[src/rtl/fifo_wr_arb_pkg.sv]
// fifo_wr_arb_pkg
//   Shared types and helpers for the FIFO write arbiter.
//   state_t : arbiter FSM state encoding
//   idw_f   : width of the source-ID field, max(1, clog2(nreq))
package fifo_wr_arb_pkg;

  typedef enum logic {
    IDLE  = 1'b0,
    BURST = 1'b1
  } state_t;

  function automatic int idw_f(input int nreq);
    int w;
    w = $clog2(nreq);
    return (w < 1) ? 1 : w;
  endfunction

endpackage

[src/rtl/fifo_wr_arb_rr_pick.sv]
// rr_pick
//   Round-robin selector: returns the first set bit of req, scanning
//   upward from start and wrapping at NREQ.
// Ports:
//   req   in  NREQ  request vector
//   start in  IDW   index with highest priority
//   idx   out IDW   selected index (0 when none found)
//   found out 1     at least one request set
module rr_pick
  import fifo_wr_arb_pkg::*;
#(
  parameter int NREQ = 4,
  parameter int IDW  = idw_f(NREQ)
) (
  input  logic [NREQ-1:0] req,
  input  logic [IDW-1:0]  start,
  output logic [IDW-1:0]  idx,
  output logic            found
);

  logic [IDW-1:0] cand;

  // Scan from the farthest offset down to offset 0 so the candidate
  // closest to start is the last one written and therefore wins.
  always_comb begin
    idx   = '0;
    found = 1'b0;
    cand  = '0;
    for (int k = NREQ - 1; k >= 0; k--) begin
      cand = IDW'((32'(start) + 32'(k)) % 32'(NREQ));
      if (req[cand]) begin
        idx   = cand;
        found = 1'b1;
      end
    end
  end

endmodule

[src/rtl/fifo_wr_arb.sv]
// fifo_wr_arb
//   Arbitrates NREQ beat streams into one FIFO write port. A requester is
//   granted round-robin and may deliver up to MAX_BURST beats before the
//   grant is released; each release costs one idle cycle.
// Optional feature: define FIFO_WR_ARB_STATS_EN to build the per-requester
//   saturating accepted-beat counters; otherwise stat_cnt is tied to 0.
// Ports:
//   clk        in   1            system clock
//   rst        in   1            synchronous reset, active low
//   req_valid  in   NREQ         per-requester beat valid
//   req_data   in   NREQ*WIDTH   payloads, requester i at [i*WIDTH +: WIDTH]
//   req_ready  out  NREQ         per-requester beat accept (combinational)
//   wr_en      out  1            FIFO write strobe, one cycle after accept
//   din        out  WIDTH+IDW    {source id, payload}
//   prog_full  in   1            FIFO backpressure
//   stat_cnt   out  NREQ*32      accepted-beat counters, requester i at [i*32 +: 32]
//
// state | meaning
// IDLE  | no grant; pick next requester from rr_ptr
// BURST | requester 'grant' owns the FIFO write port
module fifo_wr_arb
  import fifo_wr_arb_pkg::*;
#(
  parameter  int WIDTH     = 8,
  parameter  int NREQ      = 4,
  parameter  int MAX_BURST = 4,
  localparam int IDW       = idw_f(NREQ)
) (
  input  logic                  clk,
  input  logic                  rst,
  input  logic [NREQ-1:0]       req_valid,
  input  logic [NREQ*WIDTH-1:0] req_data,
  output logic [NREQ-1:0]       req_ready,
  output logic                  wr_en,
  output logic [WIDTH+IDW-1:0]  din,
  input  logic                  prog_full,
  output logic [NREQ*32-1:0]    stat_cnt
);

  localparam int CW = $clog2(MAX_BURST + 1);

  state_t           state, state_nxt;
  logic [IDW-1:0]   grant, grant_nxt;
  logic [IDW-1:0]   rr_ptr, rr_ptr_nxt;
  logic [CW-1:0]    burst_cnt, burst_cnt_nxt;
  logic [IDW-1:0]   pick_idx;
  logic             pick_found;
  logic             gnt_valid;
  logic             accept;
  logic             last_beat;
  logic [WIDTH-1:0] gnt_data;

  rr_pick #(
    .NREQ (NREQ),
    .IDW  (IDW)
  ) u_rr_pick (
    .req   (req_valid),
    .start (rr_ptr),
    .idx   (pick_idx),
    .found (pick_found)
  );

  always_comb begin
    gnt_data = '0;
    for (int i = 0; i < NREQ; i++) begin
      if (grant == IDW'(i)) gnt_data = req_data[i*WIDTH +: WIDTH];
    end
  end

  assign gnt_valid = req_valid[grant];
  assign accept    = (state == BURST) && !prog_full && gnt_valid;
  assign last_beat = (burst_cnt == CW'(MAX_BURST - 1));

  always_comb begin
    req_ready = '0;
    if ((state == BURST) && !prog_full) req_ready[grant] = 1'b1;
  end

  // Under prog_full the whole BURST branch is frozen: no accept, no count
  // change, and a low valid does not release the grant.
  always_comb begin
    state_nxt     = state;
    grant_nxt     = grant;
    rr_ptr_nxt    = rr_ptr;
    burst_cnt_nxt = burst_cnt;
    case (state)
      IDLE: begin
        if (pick_found) begin
          state_nxt     = BURST;
          grant_nxt     = pick_idx;
          burst_cnt_nxt = '0;
        end
      end
      BURST: begin
        if (!prog_full) begin
          if (accept) burst_cnt_nxt = burst_cnt + 1'b1;
          if ((accept && last_beat) || !gnt_valid) begin
            state_nxt  = IDLE;
            rr_ptr_nxt = (grant == IDW'(NREQ - 1)) ? '0 : grant + 1'b1;
          end
        end
      end
      default: state_nxt = IDLE;
    endcase
  end

  always_ff @(posedge clk) begin
    if (!rst) begin
      state     <= IDLE;
      grant     <= '0;
      rr_ptr    <= '0;
      burst_cnt <= '0;
    end else begin
      state     <= state_nxt;
      grant     <= grant_nxt;
      rr_ptr    <= rr_ptr_nxt;
      burst_cnt <= burst_cnt_nxt;
    end
  end

  // Reset wins over an accept in the same cycle, so that beat is dropped.
  always_ff @(posedge clk) begin
    if (!rst) begin
      wr_en <= 1'b0;
      din   <= '0;
    end else begin
      wr_en <= accept;
      if (accept) din <= {grant, gnt_data};
    end
  end

`ifdef FIFO_WR_ARB_STATS_EN
  logic [31:0] stat_q [NREQ];

  always_ff @(posedge clk) begin
    if (!rst) begin
      for (int i = 0; i < NREQ; i++) stat_q[i] <= '0;
    end else if (accept && (stat_q[grant] != 32'hFFFF_FFFF)) begin
      stat_q[grant] <= stat_q[grant] + 32'd1;
    end
  end

  for (genvar g = 0; g < NREQ; g++) begin : g_stat
    assign stat_cnt[g*32 +: 32] = stat_q[g];
  end
`else
  assign stat_cnt = '0;
`endif

endmodule

[config.mk]
export PLATFORM = ihp-sg13g2
export DESIGN_NAME = fifo_wr_arb
export DESIGN_NICKNAME = d
export VERILOG_FILES = /design/src/rtl/fifo_wr_arb_pkg.sv /design/src/rtl/fifo_wr_arb_rr_pick.sv /design/src/rtl/fifo_wr_arb.sv
export SDC_FILE = /design/constraint.sdc
export NUM_CORES = 1
export LEC_CHECK = 0
export BUFFER_PORTS_ARGS = -buffer_cell sg13g2_buf_2
export CAP_MARGIN = 30
export CORE_ASPECT_RATIO = 1.75
export CORE_MARGIN = 20
export CORE_UTILIZATION = 37
export CTS_CLUSTER_DIAMETER = 30
export CTS_CLUSTER_SIZE = 6
export DETAILED_ROUTE_END_ITERATION = 6
export PLACE_DENSITY = 0.79
export SLEW_MARGIN = 20
export SYNTH_ARGS = -nofsm -noshare
export SYNTH_HDL_FRONTEND = slang
export SYNTH_HIERARCHICAL = 1
export SYNTH_SLANG_ARGS = --single-unit
[constraint.sdc]
create_clock -name clk -period 1.07 [get_ports clk]
set_input_delay 0.214 -clock clk [delete_from_list [all_inputs] [get_ports clk]]
set_output_delay 0.214 -clock clk [all_outputs]
set_load 0.01 [all_outputs]
# ---- Word-level counts from Yosys, hierarchy flattened
# Cells that the tools add are included.
dict set report op_classes {
  n_lt_le_gt_ge 6
  bitwise 2
  add_sub_neg 5
  eq_ne 7
  reduce_logical 11
  mux 34
}
# operator n
set op_table {}
lappend op_table {{$mux W8} 4}
lappend op_table {{$lt A2 B3 Y1 const B} 5}
lappend op_table {{$mux W1} 13}
lappend op_table {{$bmux W1 S2} 5}
lappend op_table {{$mux W2} 5}
lappend op_table {{$mux W3} 3}
lappend op_table {{$pmux W3 S2} 1}
lappend op_table {{$reduce_and A3 Y1} 2}
lappend op_table {{$add A2 B1 Y2 const B} 2}
lappend op_table {{$add A2 B2 Y2 const B} 2}
lappend op_table {{$eq A2 B2 Y1 const B} 2}
lappend op_table {{$logic_and A1 B1 Y1} 4}
lappend op_table {{$mux W4} 1}
lappend op_table {{$ne A2 B2 Y1 const B} 2}
lappend op_table {{$add A3 B1 Y3 const B} 1}
lappend op_table {{$eq A3 B2 Y1 const B} 1}
lappend op_table {{$demux W1 S2} 1}
lappend op_table {{$eq A2 B1 Y1 const B} 1}
lappend op_table {{$ge A2 B1 Y1 const B} 1}
lappend op_table {{$logic_not A1 Y1} 2}
lappend op_table {{$logic_not A2 Y1} 1}
lappend op_table {{$ne A2 B1 Y1 const B} 1}
lappend op_table {{$not A1 Y1} 2}
lappend op_table {{$pmux W1 S2} 1}
lappend op_table {{other kinds (2)} 2}
dict set report totals {
  reg_bits 19
  inputBits 39
}

# ---- Longest topological paths before layout
# Gate-level depths: netlist of the first run.
dict set report depth {
  word_depth 9
  ltp_mapped 6
  depth_no_buf 5
}

# ---- By module
# The synthesis of the first run kept the hierarchy.
# module cells_per_inst n_inst area_per_inst_um2 seq_area_each_um2
set modules_own_cells {}
lappend modules_own_cells {fifo_wr_arb 243 1 3077.2 930.8}
lappend modules_own_cells {rr_pick 13 1 134.3 0.0}

# ---- Worst setup path after synthesis of the first run
# No wires, ideal clock.
dict set report synth_path {
  path_kind {reg-to-reg}
  from {register grant[0]}
  to {register rr_ptr[0]}
  slack_ns 0.067
  arrival_ns 0.886
  stages_incl_launch_ff 6
  setup_time_ns 0.117
  t_required_ns 0.953
  path_cell_list {dfrbpq_1 > buf_16 > mux4_1 > a21oi_2 > mux2_1 > and2_1}
}
dict set report synth_via {
  elab_chain_len 6
}
# item line
set synth_rtl {}
lappend synth_rtl {{start: declaration} fifo_wr_arb.sv:43} ;# logic [IDW-1:0] grant, grant_nxt;
lappend synth_rtl {{start signal: assignment} fifo_wr_arb.sv:115} ;# grant <= grant_nxt;
lappend synth_rtl {{$bmux W1 S2} fifo_wr_arb.sv:70} ;# assign gnt_valid = req_valid[grant];
lappend synth_rtl {{$mux W1 (not written as such)} fifo_wr_arb.sv:70}
lappend synth_rtl {{$logic_and A1 B1 Y1} fifo_wr_arb.sv:71} ;# assign accept = (state == BURST) && !prog_full && gnt_valid;
lappend synth_rtl {{$logic_and A1 B1 Y1} fifo_wr_arb.sv:97} ;# if ((accept && last_beat) || !gnt_valid) begin
lappend synth_rtl {{$logic_or A1 B1 Y1} fifo_wr_arb.sv:97}
lappend synth_rtl {{$reduce_and A3 Y1 (no source line)} -}
lappend synth_rtl {{end signal: assignment} fifo_wr_arb.sv:116} ;# rr_ptr <= rr_ptr_nxt;
lappend synth_rtl {{end: declaration} fifo_wr_arb.sv:44} ;# logic [IDW-1:0] rr_ptr, rr_ptr_nxt;
# Parallel ways exist; a longest one is shown, timed or not. The select of a mux whose other input is x is not followed.
# A chain may end at the register's enable or synchronous reset.

# ---- Worst setup path in the final report of the first run
dict set report layout_path {
  from {register state}
  to {output port req_ready[2]}
}
dict set report layout_via {
  elab_chain_len 2
}
# item line
set layout_rtl {}
lappend layout_rtl {{start: declaration} fifo_wr_arb.sv:42} ;# state_t state, state_nxt;
lappend layout_rtl {{start signal: assignment} fifo_wr_arb.sv:114} ;# state <= state_nxt;
lappend layout_rtl {{$logic_and A1 B1 Y1} fifo_wr_arb.sv:76} ;# if ((state == BURST) && !prog_full) req_ready[grant] = 1'b1;
lappend layout_rtl {{$mux W4} fifo_wr_arb.sv:76}
lappend layout_rtl {{end: declaration} fifo_wr_arb.sv:33} ;# output logic [NREQ-1:0] req_ready,
# No other way between the ends.

==> load_flow_metrics.sql, run 1 <==
INSERT INTO impl_metrics (metric_group, metric, value, unit) VALUES
('pwr', 'intPower', '1.333', 'mW'),
('cts', 'cts_hold_repair.buffers', '0', ''),
('worst_setup_path', 'timing.critical_path.cells', 'nor2b_2 > nand2_1 > nor2_1 > buf_2', ''),
('pwr', 'power.density', '436.0', 'nW/um^2'),
('route', 'drt_wirelength', '8906', 'um'),
('place', 'post_placement_cell_area', '3799', 'sq um'),
('route', 'drc_violations_left', '0', ''),
('layout', 'postLayoutCellArea', '4004', 'sq um'),
('layout', 'final.fill_count', '505', ''),
('timing', 'tightestPinTransition', '0.1601', 'ns'),
('worst_setup_path', 'critical_path.max_fanout', '3', ''),
('status', 'status', 'completed', ''),
('route', 'via_per_inst', '4.054', ''),
('worst_hold_path', 'worst_hold_path_type', 'primary input to flip-flop', ''),
('synth', 'synthesis.instances', '256', ''),
('floorplanning', 'taps', '0', ''),
('timing', 'rsz0062_at_grt', 'true', ''),
('synth', 'synthesis.area', '3211', 'sq um'),
('cts', 'worst_skew_pair.late_latency', '0.19', 'ns'),
('synth', 'synth_flop_cell', 'dfrbpq_1', ''),
('cts', 'max-clock-path-buffers', '2', ''),
('pwr', 'total_switching_power', '412.9', 'uW'),
('cts', 'htree_levels', '2', ''),
('pwr', 'power_frac_clock', '19.1', '%'),
('synth', 'synth.largest_area_cell', 'buf_1', ''),
('global_route', 'number_of_antenna_violations_at_the_first_check_in_global_routing', '0', ''),
('floorplanning', 'num_rows', '31', ''),
('synth', 'synth.most_common_cell', 'buf_1', ''),
('synth', 'synth.yosys.warnings', '4', ''),
('cts', 'cts_made_buffers', '5', ''),
('layout', 'post_route_core_utilization', '48.76', '%'),
('worst_setup_path', 'crit_path_start_kind', 'flip-flop', ''),
('worst_setup_path', 'critical_path_class', 'flip-flop to output pin', ''),
('global_route', 'gr-total-overflow', '0', ''),
('global_route', 'grt_util_all_layers', '6.478', '%'),
('global_route', 'maximum_number_of_pins_on_one_net_before_global_route_repair', '9', ''),
('floorplanning', 'floorplan.initialDensity', '39.11', '%'),
('layout', 'proportion_of_layout_cells_with_a_drive_suffix_above_1', '21.43', '%'),
('timing', 'slew_viol_final', '0', ''),
('floorplanning', 'dieHeight', '163.2', 'um'),
('flow_run', 'cap_violations', '0', ''),
('place', 'port-buffer-count', '53', ''),
('synth', 'post_synth_most_frequent_cells', 'buf_1 (130), nand2_1 (25), dfrbpq_1 (19), a21oi_1 (15), mux4_1 (9)', ''),
('timing', 'setup_viol_count_final', '0', ''),
('timing', 'timing.final.hold_violations', '0', ''),
('route', 'first_pass_iters', '4', ''),
('cts', 'clkSinkCount', '19', ''),
('synth', 'yosys_register_bits', '19', ''),
('place', 'gp_routability_congestion', '0.6248', ''),
('synth', 'syn-mean-instance-area', '12.54', 'sq um'),
('synth', 'post_synth_num_cell_types', '30', ''),
('pwr', 'seq_power_share', '57.9', '%'),
('floorplanning', 'die-width', '110.4', 'um'),
('route', 'post_drt_wl_per_cell', '25.45', 'um'),
('worst_setup_path', 'cpPeakStageDelay', '0.21', 'ns'),
('layout', 'finalNonFillerCells', '350', ''),
('worst_setup_path', 'arrival', '0.81', 'ns'),
('floorplanning', 'die_area', '18030', 'sq um'),
('timing', 'finalClockSkew', '0.004322', 'ns'),
('pwr', 'power.share.combinational', '23.0', '%'),
('timing', 'min_period_over_period', '95.43', '%'),
('synth', 'netlist_top_cells_area', 'buf_1 (29%), dfrbpq_1 (29%), mux4_1 (11%)', ''),
('route', 'final_antenna_net_count', '0', ''),
('layout', 'area.growth.synth_to_final', '24.69', '%'),
('timing', 'final.setup.tns', '0', 'ns'),
('pwr', 'report.power.total', '1.746', 'mW'),
('cts', 'clock_tree.root_cell', 'buf_4', ''),
('place', 'dpl.hpwl', '7994', 'um'),
('route', 'drt_iter0_drc', '37', ''),
('layout', 'n_antenna_cell', '0', ''),
('place', 'dp.cells', '336', '');
[flip-flops by register name, summed over array words and instances, names as in the netlist]
signal / count
din: 10
burst_cnt: 3
grant: 2
rr_ptr: 2
state: 1
wr_en: 1
[layout by cell type, fill, tap and decap left out, types with 3 or more instances in the layout]
| cell type | netlist | final |
|---|---|---|
| a21oi_1 | 15 | 15 |
| and2_1 | 3 | 3 |
| buf_1 | 130 | 17 |
| buf_2 | 0 | 55 |
| buf_4 | 0 | 8 |
| buf_8 | 4 | 3 |
| dfrbpq_1 | 19 | 18 |
| inv_1 | 5 | 6 |
| mux4_1 | 9 | 9 |
| nand2_1 | 25 | 25 |
| nand2b_1 | 5 | 5 |
| nand4_1 | 3 | 3 |
| nor2_1 | 7 | 6 |
| nor3_1 | 3 | 3 |
| o21ai_1 | 5 | 5 |
| tiehi | 1 | 19 |
| tielo | 1 | 128 |
[cell type report]
type | instances | area (sq um) | area share (%)
Multi-Input combinational cell | 95 | 1163 | 29.04
Tie cell | 147 | 1067 | 26.64
Clock buffer | 5 | 72.58 | 1.812
Sequential cell | 19 | 932.6 | 23.29
Timing Repair Buffer | 78 | 736.6 | 18.40
Clock inverter | 1 | 5.443 | 0.1359
Inverter | 5 | 27.22 | 0.6797
[routing by layer]
layer | up-vias | wire length [um] | GRT usage (%)
Metal2 | 611 | 4468 | 14.89
Metal4 | 2 | 122 | 0
Metal5 | - | 4 | 0
Metal1 | 780 | - | -
Metal3 | 26 | 4312 | 11.43
[cell families (layout without fill, tap and decap cells)]
| group | Yosys count | after routing | synth area share [%] |
|---|---|---|---|
| other | 2 | 147 | 0.4520 |
| AND/OR/NAND/NOR | 56 | 56 | 14.92 |
| XOR/XNOR | 1 | 1 | 0.4520 |
| multiplexers | 12 | 12 | 12.49 |
| AO/OA/AOI/OAI | 26 | 26 | 8.135 |
| buffers and inverters | 140 | 89 | 34.58 |
| flip-flops | 19 | 19 | 28.98 |
[critical path, delay by kind of cell, from the launching register on]
kind | cells | cell delay (ns)
buffers and inverters | 1 | 0.10
and+or+nand+nor | 3 | 0.30
DFF | 1 | 0.21
[through the flow]
stage	setup slack, ns	hold slack [ns]
floorplan	0.06709	0.2857
global placement	0.03629	0.2839
detailed placement	0.008652	0.2885
CTS	-0.002884	0.2138
global route	-0.03667	0.2154
finish	0.04888	0.2164
[final timing paths]
check                           slack (ns)    from  depth (start not counted)      endpoint
worst min register to register        0.30  din[0]                          2        din[0]
worst max register to register        0.06   state                          7     rr_ptr[0]
worst min-delay path                  0.22     rst                          2     rr_ptr[0]
worst max-delay path                  0.05   state                          4  req_ready[2]
[repair_timing]
item / CTS / global route
setup buffers: 1 / 7
hold endpoints to repair: 0 / 0
endpoints found under the setup margin: 4 / 8
pin swaps: 0 / 1
resized for setup: 2 / 10
[power by group through the flow]
stage | combinational (mW) | clock (mW) | sequential [mW]
2_1_floorplan | 0.349 | 0 | 1.02
3_3_place_gp | 0.340 | 0 | 1.02
3_5_place_dp | 0.347 | 0 | 1.02
4_1_cts | 0.351 | 0.345 | 1.01
5_1_grt | 0.443 | 0.369 | 1.01
6_report | 0.402 | 0.333 | 1.01
No activity file was read; power rests on OpenSTA's default activity.
==> run 2, diff against run 1 <==
CORE_ASPECT_RATIO = not set   (was 1.75)
==> load_flow_metrics.sql, run 2 (synthesized netlist as in run 1, its figures left out) <==
INSERT INTO impl_metrics (metric_group, metric, value, unit) VALUES
('status', 'status', 'completed', ''),
('layout', 'register_with_the_highest_flop_count', 'din', ''),
('timing', 'final.min_clock_period', '1.017', 'ns'),
('layout', 'proportion_of_layout_cells_with_a_drive_suffix_above_1', '23.24', '%'),
('route', 'via_per_inst', '4.088', ''),
('layout', 'top_registers', 'din (10), burst_cnt (3)', ''),
('cts', 'clkSlewWorstSetupHoldPaths', '0.04', 'ns'),
('worst_setup_path', 'arrival', '0.80', 'ns'),
('timing', 'finalClockSkew', '0.001578', 'ns'),
('route', 'post_drt_wl_per_cell', '27.60', 'um'),
('pwr', 'power.ir.vdd_worst', '3.187', 'mV'),
('layout', 'area.growth.synth_to_final', '22.15', '%'),
('route', 'drt_iter0_drc', '93', ''),
('floorplanning', 'taps', '0', ''),
('cts', 'clock_tree.root_cell', 'buf_4', ''),
('cts', 'worst_skew_pair.late_latency', '0.19', 'ns'),
('worst_hold_path', 'worst_hold_path_type', 'primary input to flip-flop', ''),
('global_route', 'maximum_number_of_pins_on_one_net_before_global_route_repair', '9', ''),
('cts', 'cts_made_buffers', '5', ''),
('floorplanning', 'die_area', '17730', 'sq um'),
('cts', 'htree_levels', '2', ''),
('route', 'first_pass_iters', '4', ''),
('cts', 'tritoncts_clock_tree', 'built', ''),
('cts', 'max-clock-path-buffers', '2', ''),
('layout', 'postLayoutCellArea', '3923', 'sq um'),
('layout', 'n_antenna_cell', '0', ''),
('timing', 'slew_headroom', '92.68', '%'),
('timing', 'fmaxAchievable', '0.9833', 'GHz'),
('layout', 'post_route_core_utilization', '48.70', '%'),
('floorplanning', 'ioPinCount', '182', ''),
('place', 'dpl.hpwl', '8391', 'um'),
('timing', 'rsz0062_at_grt', 'true', ''),
('worst_setup_path', 'critical_path.max_fanout', '6', ''),
('global_route', 'first_global_vias', '1590', ''),
('pwr', 'report.power.total', '1.738', 'mW'),
('floorplanning', 'dieHeight', '133.2', 'um'),
('route', 'drt_wirelength', '9383', 'um'),
('pwr', 'power.density', '443.2', 'nW/um^2'),
('layout', 'layout.cells.most_common', 'tielo', ''),
('cts', 'clkSinkCount', '19', ''),
('pwr', 'intPower', '1.323', 'mW'),
('pwr', 'switching_share', '23.90', '%'),
('worst_setup_path', 'worst_path_max_delay_cell', 'dfrbpq_2', ''),
('global_route', 'wire_length_of_the_first_global_routing_pass', '12970', 'um'),
('timing', 'setup_viol_count_final', '0', ''),
('timing', 'timing.final.hold_violations', '0', ''),
('route', 'drc_violations_left', '0', ''),
('global_route', 'gr-total-overflow', '0', ''),
('flow_run', 'cap_violations', '0', ''),
('worst_setup_path', 'critical_path_class', 'flip-flop to output pin', ''),
('timing', 'min_period_over_period', '95.05', '%'),
('worst_setup_path', 'crit_path_start_kind', 'flip-flop', ''),
('place', 'port-buffer-count', '53', ''),
('floorplanning', 'floorplan.initialDensity', '39.87', '%'),
('worst_setup_path', 'critical-path-top-delay-family', 'simple AND/OR/NAND/NOR gates', ''),
('global_route', 'number_of_antenna_violations_at_the_first_check_in_global_routing', '0', ''),
('pwr', 'power.share.combinational', '22.3', '%'),
('timing', 'tightestPinTransition', '0.1835', 'ns'),
('worst_setup_path', 'timing.critical_path.cells', 'nor2b_2 > nand2_1 > nor2_1 > buf_2', ''),
('worst_setup_path', 'critPathRequiredTime', '0.86', 'ns'),
('floorplanning', 'die-width', '133.2', 'um'),
('pwr', 'total_switching_power', '415.4', 'uW'),
('pwr', 'leakagePower', '269.6', 'nW'),
('floorplanning', 'num_rows', '23', ''),
('layout', 'largest_register_ffs', '10', ''),
('worst_setup_path', 'cpPeakStageDelay', '0.22', 'ns'),
('timing', 'slew_viol_final', '0', ''),
('route', 'vias', '1390', ''),
('worst_setup_path', 'cp.buffers_inverters', '1', ''),
('timing', 'fanout_violations', '0', ''),
('cts', 'cts_hold_repair.buffers', '0', ''),
('timing', 'final.setup.tns', '0', 'ns'),
('worst_setup_path', 'setup_crit_end_kind', 'output pin', ''),
('layout', 'final.fill_count', '499', ''),
('pwr', 'power_frac_clock', '19.2', '%'),
('layout', 'layout.nets', '380', ''),
('global_route', 'grt_util_all_layers', '7.106', '%'),
('pwr', 'seq_power_share', '58.5', '%'),
('place', 'post_placement_cell_area', '3807', 'sq um'),
('route', 'final_antenna_net_count', '0', ''),
('floorplanning', 'fp.coreArea', '8054', 'sq um'),
('timing', 'hold_slack', '0.2066', 'ns'),
('place', 'gp_routability_congestion', '0.6304', ''),
('layout', 'final_cell_mix', 'tielo (128), buf_2 (56), nand2_1 (24), tiehi (19), dfrbpq_1 (16)', '');
[run 2: per-stage QoR]
step | setup slack [ns] | instances
floorplan | 0.06709 | 401
global placement | 0.03097 | 333
detailed placement | 0.005333 | 333
CTS | 0.009044 | 340
global route | -0.03344 | 340
finish | 0.05300 | 340
[run 2: metal layers]
metal	global-route usage [%]	wire, um	vias up
Metal5	0	0	-
Metal4	0	148	0
Metal3	11.15	4124	29
Metal2	18.13	5110	607
Metal1	-	-	754
[run 2: cell type report]
type,instances,area (sq um),area share (%)
Clock inverter,1,5.443,0.1388
Clock buffer,5,72.58,1.850
Timing Repair Buffer,68,640.5,16.33
Sequential cell,19,936.2,23.87
Tie cell,147,1067,27.20
Inverter,5,27.22,0.6938
Multi-Input combinational cell,95,1174,29.93
[run 2: what timing repair did]
item	in CTS	in global routing
setup endpoints to repair	3	9
pin swaps	0	0
gates resized for setup	3	6
setup buffers	1	0
[run 2: worst register-to-register path, stage delays in order, from the launching register on]
cell and delay, ns:
dfrbpq_2 0.21, mux4_1 0.27, and2_2 0.18, buf_8 0.10, nand2_1 0.06, a21oi_1 0.08
[run 2: path summary, 6_finish.rpt]
kind / startpoint / to / depth (start not counted) / slack (ns)
min: rst / rr_ptr[0] / 2 / 0.21
min reg2reg: din[7] / din[7] / 2 / 0.30
max reg2reg: grant[0] / din[8] / 5 / 0.06
max: state / req_ready[3] / 4 / 0.05
[run 2: power groups by stage]
stage | combinational, mW | sequential (mW) | clock, mW
2_1_floorplan | 0.349 | 1.02 | 0
3_3_place_gp | 0.341 | 1.02 | 0
3_5_place_dp | 0.347 | 1.02 | 0
4_1_cts | 0.351 | 1.01 | 0.344
5_1_grt | 0.429 | 1.02 | 0.375
6_report | 0.388 | 1.02 | 0.334
==> run 3, diff against run 2 <==
CORE_UTILIZATION = 26   (was 37)
HOLD_SLACK_MARGIN = 0.06   (was not set)
PLACE_DENSITY = not set   (was 0.79)
==> load_flow_metrics.sql, run 3 (synthesized netlist as in run 1, its figures left out) <==
INSERT INTO impl_metrics (metric_group, metric, value, unit) VALUES
('layout', 'layout.cells.most_common', 'tielo', ''),
('cts', 'max-clock-path-buffers', '2', ''),
('layout', 'n_antenna_cell', '0', ''),
('floorplanning', 'fp.coreArea', '11740', 'sq um'),
('layout', 'largest_register_ffs', '10', ''),
('layout', 'post_route_core_utilization', '33.94', '%'),
('worst_setup_path', 'cp.buffers_inverters', '3', ''),
('timing', 'min_period_over_period', '94.68', '%'),
('worst_setup_path', 'critical_path.max_fanout', '5', ''),
('worst_hold_path', 'worst_hold_path_type', 'primary input to flip-flop', ''),
('cts', 'clock_tree.root_cell', 'buf_4', ''),
('floorplanning', 'ioPinCount', '182', ''),
('worst_setup_path', 'critical_path_class', 'flip-flop to flip-flop', ''),
('status', 'status', 'completed', ''),
('cts', 'clkSlewWorstSetupHoldPaths', '0.04', 'ns'),
('route', 'first_pass_iters', '4', ''),
('worst_setup_path', 'arrival', '1.08', 'ns'),
('global_route', 'number_of_antenna_violations_at_the_first_check_in_global_routing', '0', ''),
('layout', 'final_cell_mix', 'tielo (128), buf_2 (56), nand2_1 (25), tiehi (19), dfrbpq_1 (18)', ''),
('layout', 'proportion_of_layout_cells_with_a_drive_suffix_above_1', '22.67', '%'),
('layout', 'layout.nets', '384', ''),
('cts', 'cts_made_buffers', '5', ''),
('worst_setup_path', 'critPathRequiredTime', '1.14', 'ns'),
('pwr', 'power.ir.vdd_worst', '6.552', 'mV'),
('timing', 'final.setup.tns', '0', 'ns'),
('timing', 'slew_headroom', '93.68', '%'),
('timing', 'finalClockSkew', '0.004170', 'ns'),
('timing', 'rsz0062_at_grt', 'false', ''),
('pwr', 'power.density', '438.0', 'nW/um^2'),
('worst_setup_path', 'setup_crit_end_kind', 'flip-flop', ''),
('worst_setup_path', 'crit_path_start_kind', 'flip-flop', ''),
('layout', 'area.growth.synth_to_final', '24.01', '%'),
('global_route', 'first_global_vias', '1595', ''),
('floorplanning', 'floorplan.initialDensity', '27.37', '%'),
('layout', 'layout.area.seq', '932.6', 'sq um'),
('floorplanning', 'die_area', '22840', 'sq um'),
('timing', 'slew_viol_final', '0', ''),
('route', 'drc_violations_left', '0', ''),
('route', 'vias', '1328', ''),
('worst_setup_path', 'cpPeakStageDelay', '0.25', 'ns'),
('floorplanning', 'die-width', '151.1', 'um'),
('layout', 'register_with_the_highest_flop_count', 'din', ''),
('floorplanning', 'num_rows', '28', ''),
('pwr', 'leakagePower', '497.9', 'nW'),
('cts', 'clkSinkCount', '19', ''),
('cts', 'cts_hold_repair.buffers', '0', ''),
('route', 'drt_wirelength', '9029', 'um'),
('global_route', 'grt_util_all_layers', '5.104', '%'),
('floorplanning', 'taps', '0', ''),
('layout', 'top_registers', 'din (10), burst_cnt (3)', ''),
('global_route', 'gr-total-overflow', '0', ''),
('cts', 'worst_skew_pair.late_latency', '0.19', 'ns'),
('global_route', 'maximum_number_of_pins_on_one_net_before_global_route_repair', '9', ''),
('timing', 'final.min_clock_period', '1.013', 'ns'),
('worst_setup_path', 'critical-path-top-delay-family', 'buffers and inverters', ''),
('route', 'drt_iter0_drc', '42', ''),
('floorplanning', 'dieHeight', '151.1', 'um'),
('place', 'port-buffer-count', '53', ''),
('place', 'dpl.hpwl', '8000', 'um'),
('cts', 'htree_levels', '2', ''),
('route', 'post_drt_wl_per_cell', '26.25', 'um'),
('layout', 'final.fill_count', '781', ''),
('global_route', 'wire_length_of_the_first_global_routing_pass', '12010', 'um'),
('route', 'final_antenna_net_count', '0', ''),
('worst_setup_path', 'worst_path_max_delay_cell', 'mux4_1', ''),
('timing', 'tightestPinTransition', '0.1584', 'ns'),
('place', 'gp_routability_congestion', '0.6316', ''),
('layout', 'multiInputGateArea', '1172', 'sq um'),
('timing', 'fanout_violations', '0', ''),
('timing', 'setup_viol_count_final', '0', ''),
('timing', 'fmaxAchievable', '0.9871', 'GHz'),
('route', 'via_per_inst', '3.860', ''),
('cts', 'tritoncts_clock_tree', 'built', ''),
('worst_setup_path', 'timing.critical_path.cells', 'buf_8 > buf_4 > buf_2 > mux4_1 > nand2_1 > a21oi_1', ''),
('flow_run', 'cap_violations', '0', ''),
('timing', 'timing.final.hold_violations', '0', ''),
('timing', 'hold_slack', '0.2105', 'ns');
[run 3: cell count changes in the layout (fill, tap and decap cells not counted), moves of 2 or more]
cell / before / now
buf_1: 7 / 10
dfrbpq_1: 16 / 18
dfrbpq_2: 3 / 1
buf_4: 9 / 7
buf_8: 1 / 4
[run 3: what timing repair did]
item                       4_1_cts  5_1_grt
setup endpoints to repair        4        4
gates resized for setup          4        6
setup buffers                    2        0
[run 3: layer usage]
layer	up-vias	wire length (um)	share of wire [%]	track usage [%]
Metal1	762	-	-	-
Metal2	559	4475	50	11.23
Metal3	7	4529	50	9.346
Metal4	0	24	0.27	0
Metal5	-	0	0	0
[run 3: final timing paths]
check,depth (start not counted),start,slack [ns],end
setup / recovery,6,grant[0],0.06,din[3]
hold / removal,2,rst,0.21,rr_ptr[0]
setup reg to reg,6,grant[0],0.06,din[3]
hold reg to reg,2,din[8],0.30,din[8]
[run 3: worst reg2reg max path: stages (launching register included)]
cell and delay (ns):
dfrbpq_2 0.21, buf_8 0.08, buf_4 0.10, buf_2 0.14, mux4_1 0.25, nand2_1 0.05, a21oi_1 0.06
[run 3: area by class of cell]
type,instances,area share [%]
clock buffer,5,1.822
clock inverter,1,0.1367
inverter,5,0.7289
multi-input combinational,95,29.43
sequential,19,23.42
tie,147,26.79
timing repair buffer,72,17.68
[run 3: per-stage QoR]
step,instances,total power [mW],setup WS (ns),instance area [sq um]
2_1_floorplan,401,1.371,0.06709,4264
3_3_place_gp,336,1.370,0.01664,3832
3_5_place_dp,336,1.375,0.002729,3832
4_1_cts,344,1.726,0.002492,3957
5_1_grt,344,1.833,0.01255,3983
6_report,344,1.744,0.05697,3983
[run 3: where the power goes]
part           internal (mW)  switching [mW]
clock                  0.174           0.159
combinational          0.162           0.238
sequential             0.996          0.0144
